## src/rtl/sparse_decompress_vector_pkg.sv

```systemverilog
// Shared types for the zero-run-length decoder: FSM state encoding and compressed entry layout.
package sparse_decompress_vector_pkg;

`ifndef BITS_OF_INDICES
`define BITS_OF_INDICES 4
`endif
`ifndef MAX_SIZE_OUTPUT
`define MAX_SIZE_OUTPUT 8
`endif

  localparam int unsigned CE_DATA_W = 16;
  localparam int unsigned CE_IDX_W  = `BITS_OF_INDICES;
  localparam int unsigned CE_LEN_W  = `MAX_SIZE_OUTPUT;

  typedef enum logic [2:0] {
    IDLE,
    FETCH,
    ZERO,
    VAL,
    PAD
  } state_t;

  typedef struct packed {
    logic [CE_DATA_W-1:0] data;
    logic [CE_IDX_W-1:0]  run;
    logic                 last;
  } entry_t;

endpackage

```

## src/rtl/sparse_decompress_vector.sv

```systemverilog
// Expands (value, zero-run) entries into a dense vector of cfg_len elements.
// Optional SPARSE_DECOMP_POS_OUT_EN adds out_pos, each element's dense coordinate.
module sparse_decompress_vector
    import sparse_decompress_vector_pkg::*;
#(
    parameter int unsigned DATA_W = CE_DATA_W,
    parameter int unsigned IDX_W  = CE_IDX_W,
    parameter int unsigned LEN_W  = CE_LEN_W
) (
    input  logic              clk,
    input  logic              rst,
    input  logic              start,
    input  logic [LEN_W-1:0]  cfg_len,
    input  logic              in_valid,
    output logic              in_ready,
    input  logic [DATA_W-1:0] in_data,
    input  logic [IDX_W-1:0]  in_run,
    input  logic              in_last,
    output logic              out_valid,
    input  logic              out_ready,
    output logic [DATA_W-1:0] out_data,
    output logic              out_last,
    output logic              done,
`ifdef SPARSE_DECOMP_POS_OUT_EN
    output logic [LEN_W-1:0]  out_pos,
`endif
    output logic              err_overflow
);

    state_t            r_state;
    logic [LEN_W-1:0]  r_len;
    logic [LEN_W-1:0]  r_pos;
    logic [IDX_W-1:0]  r_run;
    logic [DATA_W-1:0] r_val;
    logic              r_last;
    logic              r_out_valid;
    logic [DATA_W-1:0] r_out_data;
    logic              r_out_last;
    logic              r_done;
    logic              r_err;
`ifdef SPARSE_DECOMP_POS_OUT_EN
    logic [LEN_W-1:0]  r_out_pos;
`endif

    logic              w_load_en;
    logic              w_ovf;
    logic              w_step;
    logic              w_emit;
    logic              w_at_end;
    logic              w_more;
    logic [DATA_W-1:0] w_emit_data;

    // Once pos reaches len it stays there; such elements are consumed without a free output slot.
    assign w_load_en   = !r_out_valid || out_ready;
    assign w_ovf       = (r_pos >= r_len);
    assign w_step      = w_ovf || w_load_en;
    assign w_emit      = w_step && (r_state == ZERO || r_state == VAL || r_state == PAD);
    assign w_at_end    = (r_pos == r_len - LEN_W'(1));
    assign w_more      = ({1'b0, r_pos} + (LEN_W+1)'(1)) < {1'b0, r_len};
    assign w_emit_data = (r_state == VAL) ? r_val : '0;

    always_ff @(posedge clk or posedge rst) begin
        if (rst) begin
            r_state     <= IDLE;
            r_len       <= '0;
            r_pos       <= '0;
            r_run       <= '0;
            r_val       <= '0;
            r_last      <= 1'b0;
            r_out_valid <= 1'b0;
            r_out_data  <= '0;
            r_out_last  <= 1'b0;
            r_done      <= 1'b0;
            r_err       <= 1'b0;
`ifdef SPARSE_DECOMP_POS_OUT_EN
            r_out_pos   <= '0;
`endif
        end else begin
            r_done <= r_out_valid && out_ready && r_out_last;
            if (w_load_en) begin
                r_out_valid <= 1'b0;
            end

            case (r_state)
                IDLE: begin
                    if (start) begin
                        r_len   <= (cfg_len == '0) ? LEN_W'(1) : cfg_len;
                        r_pos   <= '0;
                        r_err   <= 1'b0;
                        r_state <= FETCH;
                    end
                end
                FETCH: begin
                    if (in_valid) begin
                        r_val   <= in_data;
                        r_run   <= in_run;
                        r_last  <= in_last;
                        r_state <= (in_run != '0) ? ZERO : VAL;
                    end
                end
                ZERO: begin
                    if (w_step) begin
                        r_run <= r_run - IDX_W'(1);
                        if (r_run == IDX_W'(1)) begin
                            r_state <= VAL;
                        end
                    end
                end
                VAL: begin
                    if (w_step) begin
                        if (r_last) begin
                            r_state <= w_more ? PAD : IDLE;
                        end else begin
                            r_state <= FETCH;
                        end
                    end
                end
                PAD: begin
                    if (w_step && (w_at_end || w_ovf)) begin
                        r_state <= IDLE;
                    end
                end
                default: r_state <= IDLE;
            endcase

            if (w_emit) begin
                if (w_ovf) begin
                    r_err <= 1'b1;
                end else begin
                    r_out_valid <= 1'b1;
                    r_out_data  <= w_emit_data;
                    r_out_last  <= w_at_end;
                    r_pos       <= r_pos + LEN_W'(1);
`ifdef SPARSE_DECOMP_POS_OUT_EN
                    r_out_pos   <= r_pos;
`endif
                end
            end
        end
    end

    assign in_ready     = (r_state == FETCH);
    assign out_valid    = r_out_valid;
    assign out_data     = r_out_data;
    assign out_last     = r_out_last;
    assign done         = r_done;
    assign err_overflow = r_err;
`ifdef SPARSE_DECOMP_POS_OUT_EN
    assign out_pos      = r_out_pos;
`endif

endmodule
```

## config.mk

```make
export PLATFORM = ihp-sg13g2
export DESIGN_NAME = sparse_decompress_vector
export DESIGN_NICKNAME = d
export VERILOG_FILES = /design/src/rtl/sparse_decompress_vector_pkg.sv /design/src/rtl/sparse_decompress_vector.sv
export SDC_FILE = /design/constraint.sdc
export NUM_CORES = 1
export LEC_CHECK = 0
export ABC_AREA = 0
export CAP_MARGIN = 20
export CORE_MARGIN = 20
export CORE_UTILIZATION = 56
export DETAILED_ROUTE_END_ITERATION = 8
export DONT_BUFFER_PORTS = 1
export PLACE_DENSITY = 0.74
export SLEW_MARGIN = 20
export SYNTH_ARGS = -nofsm -noshare
export SYNTH_HDL_FRONTEND = slang
export SYNTH_SLANG_ARGS = --single-unit
```

## constraint.sdc

```tcl
create_clock -name clk -period 1.3 [get_ports clk]
set_input_delay 0.065 -clock clk [delete_from_list [all_inputs] [get_ports clk]]
set_output_delay 0.065 -clock clk [all_outputs]
set_load 0.005 [all_outputs]
```

==> flow_summary.toml, run 1 <==
[yosys]
ys_top_cells_by_area = "dfrbpq_1, mux2_1, and2_1"
synth_comb_area_leader = "simple AND/OR/NAND/NOR gates"
yosysWarnings = 1
ys_types = 32
synth_flop_cell = "dfrbpq_1"
yosys.area.top_type = "dfrbpq_1"
synth.top_cells.by_count = "dfrbpq_1, mux2_1, and2_1"
syn_avg_cell_area_sq_um = 19.7
synthCells = 275
syn-cell-area_sq_um = 5420
synth-compound-area-share_pct = 6.66
yosysSeqAreaShare_pct = 54.2
synth-simple-area-share_pct = 17.3
synth-seq-cells = 60
muxShareOfSynthArea_pct = 17.0
synth_fp_nets = 309
synth_top_area_share_pct = 54.2
post-synth-top-count-cell = "dfrbpq_1"
synth_xor_area_share_pct = 1.34

[cts]
htreeDepth = 4
root_buffer = "buf_4"
clock_sinks = 60
numCtsBuffers = 17
clock_path_buffers = 2
path_clk_slew_ns = 0.03
clkLatencyLatePin_ns = 0.33
cts_tree = "built"

[timing]
drv_fanout = 1
slew_headroom_pct = 90.0
hold_viol = 0
max_freq_mhz = 775
fin_skew_ns = 0.00779
period_needed_ns = 1.29
tns_ns = 0
rsz0062_at_grt = "true"
worst_pin_slew_ns = 0.251
drv_slew = 0
post-route-period-util_pct = 99.3
setup_viol = 0

[drt]
drc = 0
wl_per_cell_um = 26.4
dr.first_iter.drc_count = 169
metal4_length_um = 284
wl_um = 10100
antenna_left = 0
dr_total_vias = 2314
dr_wl_metal3_um = 4020
via_per_inst = 6.04
drt-metal2-wl_um = 5820
dr.pass1.iters = 4

[global_routing]
grt_pass1_wl_um = 15800
first_global_vias = 2385
overflow = 0
antenna_found_initial = 0
grt.total_usage_pct = 7.51
grt_max_degree = 17

[floorplan]
die_w_um = 138
rows = 25
die_h_um = 138
core_region_area_sq_um = 9250
nWellTaps = 0
ios = 55
start_util_pct = 58.6
fp.dieArea_sq_um = 19100

[finish]
num-nets-final = 415
seq_area_sq_um = 2950
n_antenna_cell = 0
multi_input_comb_area_sq_um = 2350
final_cell_area_sq_um = 6900
fin_util_pct = 74.5
drive_above_1_share_pct = 15.7
area_delta_synth_final_pct = 27.3
fill_cells = 366

[power]
powerDensity_nw_per_um2 = 1120
leakagePower_nw = 208
vdd_drop_max_mv = 10.7

[placed_design]
placed_area_sq_um = 5770
gp_congestion = 0.493
port_buffers = 0
place_hpwl_um = 7350

[setup_path]
endpoint_kind = "register"
crit_arrival_ns = 1.48
crit_required_ns = 1.49
cp-start-kind = "register"
crit_type = "register to register"
cp_max_fo = 4

[flow_run]
drv_cap = 0

[outcome]
failed_checks = "fanout limit"
status = "finished, violations left"

[worst_hold_path]
hp-class = "input pin to register"
-- final timing paths --
kind	to	start	cells past startpoint	slack [ns]
min	out_valid	out_ready	3	0.03
max reg2reg	r_state[0]	r_len[4]	8	0.009
max	r_state[0]	r_len[4]	8	0.009
min reg2reg	r_state[0]	r_state[2]	1	0.31
max in group asynchronous	out_data[4]	rst	4	0.53
min in group asynchronous	r_len[2]	rst	2	0.30
-- worst max-delay path: stages, from the launching register on --
cell,delay [ns]
dfrbpq_2,0.20
nor2b_2,0.15
nor3_2,0.05
a221oi_1,0.17
buf_1,0.11
o21ai_1,0.14
buf_1,0.12
a21o_1,0.11
a221oi_1,0.11
-- sequential cells by signal, summed over array words and instances (netlist names) --
signal,flops
out_data,16
r_val,16
r_len,8
r_pos,8
r_run,4
r_state,3
done,1
err_overflow,1
out_last,1
out_valid,1
r_last,1
-- final cells by class --
type                            instances  share of cell area, %
Timing Repair Buffer                   97                   15.9
Sequential cell                        60                   42.8
Inverter                               16                   1.29
Multi-Input combinational cell        189                   34.0
Clock inverter                          4                  0.316
Clock buffer                           17                   5.68
-- per-layer routing --
metal	global-route usage (%)	share of wire [%]	up-vias
Metal3	10.6	40	53
Metal1	-	-	1222
Metal5	0	0	-
Metal2	20.7	57	1039
Metal4	0	2.8	0
-- cells in the final DEF (no fill, tap or decap), types with 11 or more instances in the layout --
cell type,n
dfrbpq_1,55
buf_1,49
mux2_1,43
dlygate4sd3_1,32
and2_1,31
buf_8,20
inv_1,19
o21ai_1,11
-- where the power goes --
group	internal, W	switching [W]
Combinational	0.00138	0.000953
Sequential	0.00359	0.000337
Clock	0.000934	0.000526
Total	0.00591	0.00182
-- what timing repair did --
item	CTS	global route
hold buffers	32	0
pin swaps	5	16
endpoints found under the setup margin	15	33
endpoints found under the hold margin	34	0
gates resized for setup	9	14
setup buffers	1	9
-- through the flow --
| step | hold WS, ns | cells | worst slack (ns) | power (W) |
|---|---|---|---|---|
| global placement | 0.168 | 320 | 0.0207 | 0.00592 |
| floorplan | 0.164 | 275 | 0.0196 | 0.00542 |
| detailed placement | 0.174 | 320 | -0.0212 | 0.00600 |
| finish | 0.0315 | 383 | 0.00909 | 0.00772 |
| global route | 0.0275 | 383 | -0.0915 | 0.00809 |
| CTS | 0.0120 | 374 | -0.0130 | 0.00761 |
-- kinds of logic (layout without fill, tap and decap cells) --
group | count (synthesis) | in the layout
simple gates | 100 | 100
flops | 60 | 60
compound gates | 34 | 34
mux | 50 | 50
xor+xnor | 5 | 5
buf+inv | 26 | 134
Note: power is estimated with default switching activity, not from simulation.
==> run 2, diff against run 1 <==
PLACE_DENSITY = 0.78   (was 0.74)
RECOVER_POWER = 25   (was default)
==> flow_summary.toml, run 2 (synthesis results as in run 1) <==
[outcome]
status = "finished, violations left"
failed_checks = "fanout limit, setup timing"

[drt]
dr_total_vias = 2216
drc = 0
dr_wl_metal3_um = 4430
dr.pass1.iters = 4
dr.first_iter.drc_count = 105
antenna_left = 0
via_per_inst = 5.89
drt-metal2-wl_um = 5490
wl_per_cell_um = 26.6
wl_um = 9990
metal4_length_um = 69

[cts]
clock_path_buffers = 2
htreeDepth = 4
cts_tree = "built"
numCtsBuffers = 17
clkLatencyLatePin_ns = 0.33
clock_sinks = 60
root_buffer = "buf_4"
path_clk_slew_ns = 0.03

[setup_path]
crit_path_start = "r_len[4]"
crit_type = "register to register"
r2r-start = "r_len[4]"
crit_required_ns = 1.51
cp-start-kind = "register"
rrSetupSlack_ns = -0.03
path_cells = "nor2b_2, nor2_2, a221oi_1, o21ai_1, buf_4, buf_8, or2_2, mux2_1"
cp_max_fo = 8
crit_arrival_ns = 1.54
crit_path_max_incr_delay_ns = 0.20
endpoint_kind = "register"
critPathBufInv = 2
critPathSlowestCell = "a221oi_1"
critPathTopFamily = "compound AO/OA/AOI/OAI gates"

[power]
clkPwrFrac_pct = 18.8
seqPwrFrac_pct = 51.4
powerDensity_nw_per_um2 = 1120
vdd_drop_max_mv = 8.82
p_comb_share_pct = 29.8
swShare_pct = 23.5
leakagePower_nw = 210
power.switching_w = 0.00181
p_int_w = 0.00587

[finish]
fill_cells = 367
final_cell_mix = "dfrbpq_1, buf_1, mux2_1"
n_antenna_cell = 0
area_delta_synth_final_pct = 26.8
final_common_cell = "dfrbpq_1"
final_cell_area_sq_um = 6870
multi_input_comb_area_sq_um = 2350
num-nets-final = 408
drive_above_1_share_pct = 14.1
seq_area_sq_um = 2950

[floorplan]
die_w_um = 138
core_region_area_sq_um = 9250
die_h_um = 138
rows = 25
nWellTaps = 0
ios = 55
fp.dieArea_sq_um = 19100
start_util_pct = 58.6

[placed_design]
port_buffers = 0
gp_congestion = 0.511
place_hpwl_um = 7130
placed_area_sq_um = 5770

[worst_hold_path]
worstHoldStart = "in_valid"
hp-class = "input pin to register"

[global_routing]
overflow = 0
grt_pass1_wl_um = 15700
first_global_vias = 2372
grt_max_degree = 17
antenna_found_initial = 0
grt.total_usage_pct = 7.37

[timing]
tns_ns = -0.0838
hold_viol = 0
setup_viol = 5
period_needed_ns = 1.33
drv_slew = 0
drv_fanout = 1
rsz0062_at_grt = "true"
max_freq_mhz = 750
post-route-period-util_pct = 103
fin_skew_ns = 0.00556
worst_pin_slew_ns = 0.225
slew_headroom_pct = 91.0
setup_slack_ns = -0.0328

[flow_run]
drv_cap = 0
-- run 2: final timing paths --
check,to,cells after the start
max,r_pos[0],8
min,r_state[0],4
max reg2reg,r_pos[0],8
min reg2reg,r_state[0],1
max in group asynchronous,r_state[0],4
min in group asynchronous,r_val[14],2
-- run 2: what timing repair did --
item | CTS | global route
hold endpoints to repair | 34 | 0
setup buffers | 4 | 7
gates resized for setup | 7 | 9
setup endpoints to repair | 12 | 31
pin swaps | 5 | 12
hold buffers | 33 | 0
-- run 2: tightest hold or removal path, cell delays in order --
cell,delay [ns]
inv_1,0.02
nor3_1,0.03
a21o_1,0.08
a221oi_1,0.09
-- run 2: final cells by class --
| type | count | area share (%) |
|---|---|---|
| sequential | 60 | 42.9 |
| multi-input combinational | 189 | 34.2 |
| timing repair buffer | 90 | 15.6 |
| clock buffer | 17 | 5.70 |
| inverter | 16 | 1.27 |
| clock inverter | 4 | 0.317 |
-- run 2: per-layer routing --
layer   GRT usage [%]  vias to the layer above  share of wire, %
Metal1              -                     1211                 -
Metal2           18.5                      989                55
Metal3           11.8                       16                44
Metal4              0                        0              0.69
Metal5              0                        -                 0
-- run 2: power by group through the flow --
stage	sequential (W)	combinational, W	clock, W
floorplan	0.00387	0.00155	0
global route	0.00402	0.00247	0.00153
global placement	0.00394	0.00204	0
finish	0.00395	0.00229	0.00144
detailed placement	0.00396	0.00209	0
CTS	0.00395	0.00220	0.00146
-- run 2: through the flow --
step	setup WS, ns	cells	power (W)	hold slack [ns]	util [%]
detailed placement	-0.0445	313	0.00605	0.168	62.3
floorplan	0.0196	275	0.00542	0.164	-
finish	-0.0328	376	0.00768	0.0282	74.3
global placement	0.0210	313	0.00598	0.165	62.3
global route	-0.0828	376	0.00802	0.0177	74.3
CTS	-0.00953	371	0.00760	0.0154	73.5
==> run 3, diff against run 2 <==
REMOVE_ABC_BUFFERS = 1   (was default)
==> flow_summary.toml, run 3 (synthesis results as in run 1) <==
[setup_path]
crit_path_max_incr_delay_ns = 0.20
crit_arrival_ns = 1.55
critPathSlowestCell = "o21ai_1"
crit_type = "register to register"
r2r-start = "r_len[2]"
rrSetupSlack_ns = -0.05
cp-start-kind = "register"
r2r_end = "r_pos[0]"
endpoint_kind = "register"
path_cells = "nor2b_2, nor3_1, a221oi_1, o21ai_1, buf_4, buf_2, or2_2, mux2_1"
crit_required_ns = 1.51
worstRegToRegCells = 8
cp_max_fo = 8

[drt]
wl_um = 10500
dr_total_vias = 2367
dr.first_iter.drc_count = 119
wl_per_cell_um = 27.1
via_per_inst = 6.10
drc = 0
dr.pass1.iters = 4
antenna_left = 0

[power]
vdd_drop_max_mv = 8.18
powerDensity_nw_per_um2 = 1120
leakagePower_nw = 209

[placed_design]
place_hpwl_um = 7050
port_buffers = 0
gp_congestion = 0.512
place_ws_ns = -0.0787

[floorplan]
die_w_um = 138
die_h_um = 138
start_util_pct = 58.6
fp.dieArea_sq_um = 19100
rows = 25
ios = 55
nWellTaps = 0
core_region_area_sq_um = 9250

[finish]
n_antenna_cell = 0
fin_util_pct = 74.5
area_delta_synth_final_pct = 27.1
drive_above_1_share_pct = 13.1
num-nets-final = 420
final_common_cell = "buf_1"
final_cell_mix = "buf_1, dfrbpq_1, mux2_1"

[global_routing]
antenna_found_initial = 0
first_global_vias = 2480
grt_max_degree = 17
grt_pass1_wl_um = 16200
overflow = 0
grt.total_usage_pct = 7.73

[cts]
clock_sinks = 60
clkLatencyLatePin_ns = 0.33
root_buffer = "buf_4"
numCtsBuffers = 17
clock_path_buffers = 2
cts_tree = "built"
htreeDepth = 4
path_clk_slew_ns = 0.03

[timing]
tns_ns = -0.0841
period_needed_ns = 1.35
rsz0062_at_grt = "true"
drv_slew = 0
fin_skew_ns = 0.00614
worst_pin_slew_ns = 0.244
max_freq_mhz = 743
slew_headroom_pct = 90.3
post-route-period-util_pct = 103
drv_fanout = 1
setup_viol = 4
setup_slack_ns = -0.0450
hold_viol = 0

[worst_hold_path]
worstHoldStart = "in_valid"
hold_path_depth = 4
holdPathEnd = "r_state[0]"
hp-class = "input pin to register"

[flow_run]
drv_cap = 0

[outcome]
failed_checks = "fanout limit, setup timing"
status = "finished, violations left"
## run 3: cell count changes in the layout (fill, tap and decap cells not counted), sizes merged
cell	change
buf	+13
dlygate4sd3	-1
## run 3: area by class of cell
type                            instances  area, sq um
Timing Repair Buffer                  102         1100
Clock inverter                          4         21.8
Clock buffer                           17          392
Inverter                               16         87.1
Sequential cell                        60         2940
Fill cell                             358         2360
Multi-Input combinational cell        189         2340
## run 3: power breakdown
part / total (W) / internal [W] / switching (W)
combinational: 0.00234 / 0.00134 / 0.000996
sequential: 0.00391 / 0.00358 / 0.000326
clock: 0.00145 / 0.000933 / 0.000518
## run 3: how the worst max path moves through the flow
stage	from	endpoint	cells past startpoint
detailed placement	r_pos[1]	r_pos[6]	7
global placement	r_pos[0]	r_pos[0]	8
CTS	r_pos[0]	r_pos[0]	8
finish	r_len[2]	r_pos[0]	8
global route	r_len[2]	r_pos[0]	8
floorplan	r_pos[0]	out_data[10]	6
## run 3: through the flow
stage          power, W  instances  hold WS, ns  cell area, sq um
6_report        0.00770        388       0.0284              6890
5_1_grt         0.00804        388       0.0169              6890
4_1_cts         0.00764        386       0.0170              6830
3_5_place_dp    0.00605        323        0.167              5800
3_3_place_gp    0.00598        322        0.167              5790
2_1_floorplan   0.00535        265        0.164              5320
## run 3: per-layer routing
| layer | GRT usage [%] | wire (um) | vias to the layer above |
|---|---|---|---|
| Metal5 | 0 | 0 | - |
| Metal4 | 0.386 | 365 | 0 |
| Metal3 | 11.2 | 4240 | 66 |
| Metal2 | 20.6 | 5890 | 1066 |
| Metal1 | - | - | 1235 |
## run 3: critical path: cells and delay by family, from the launching register on
family / cells / cell delay, ns
mux: 1 / 0.16
buf+inv: 2 / 0.27
flops: 1 / 0.19
simple gates: 3 / 0.29
compound gates: 2 / 0.31
## run 3: what timing repair did
item	in CTS	in global routing
resized for setup	4	11
hold endpoints to repair	31	0
setup endpoints to repair	24	33
setup buffers	10	4
hold buffers	32	0
pin swaps	7	8
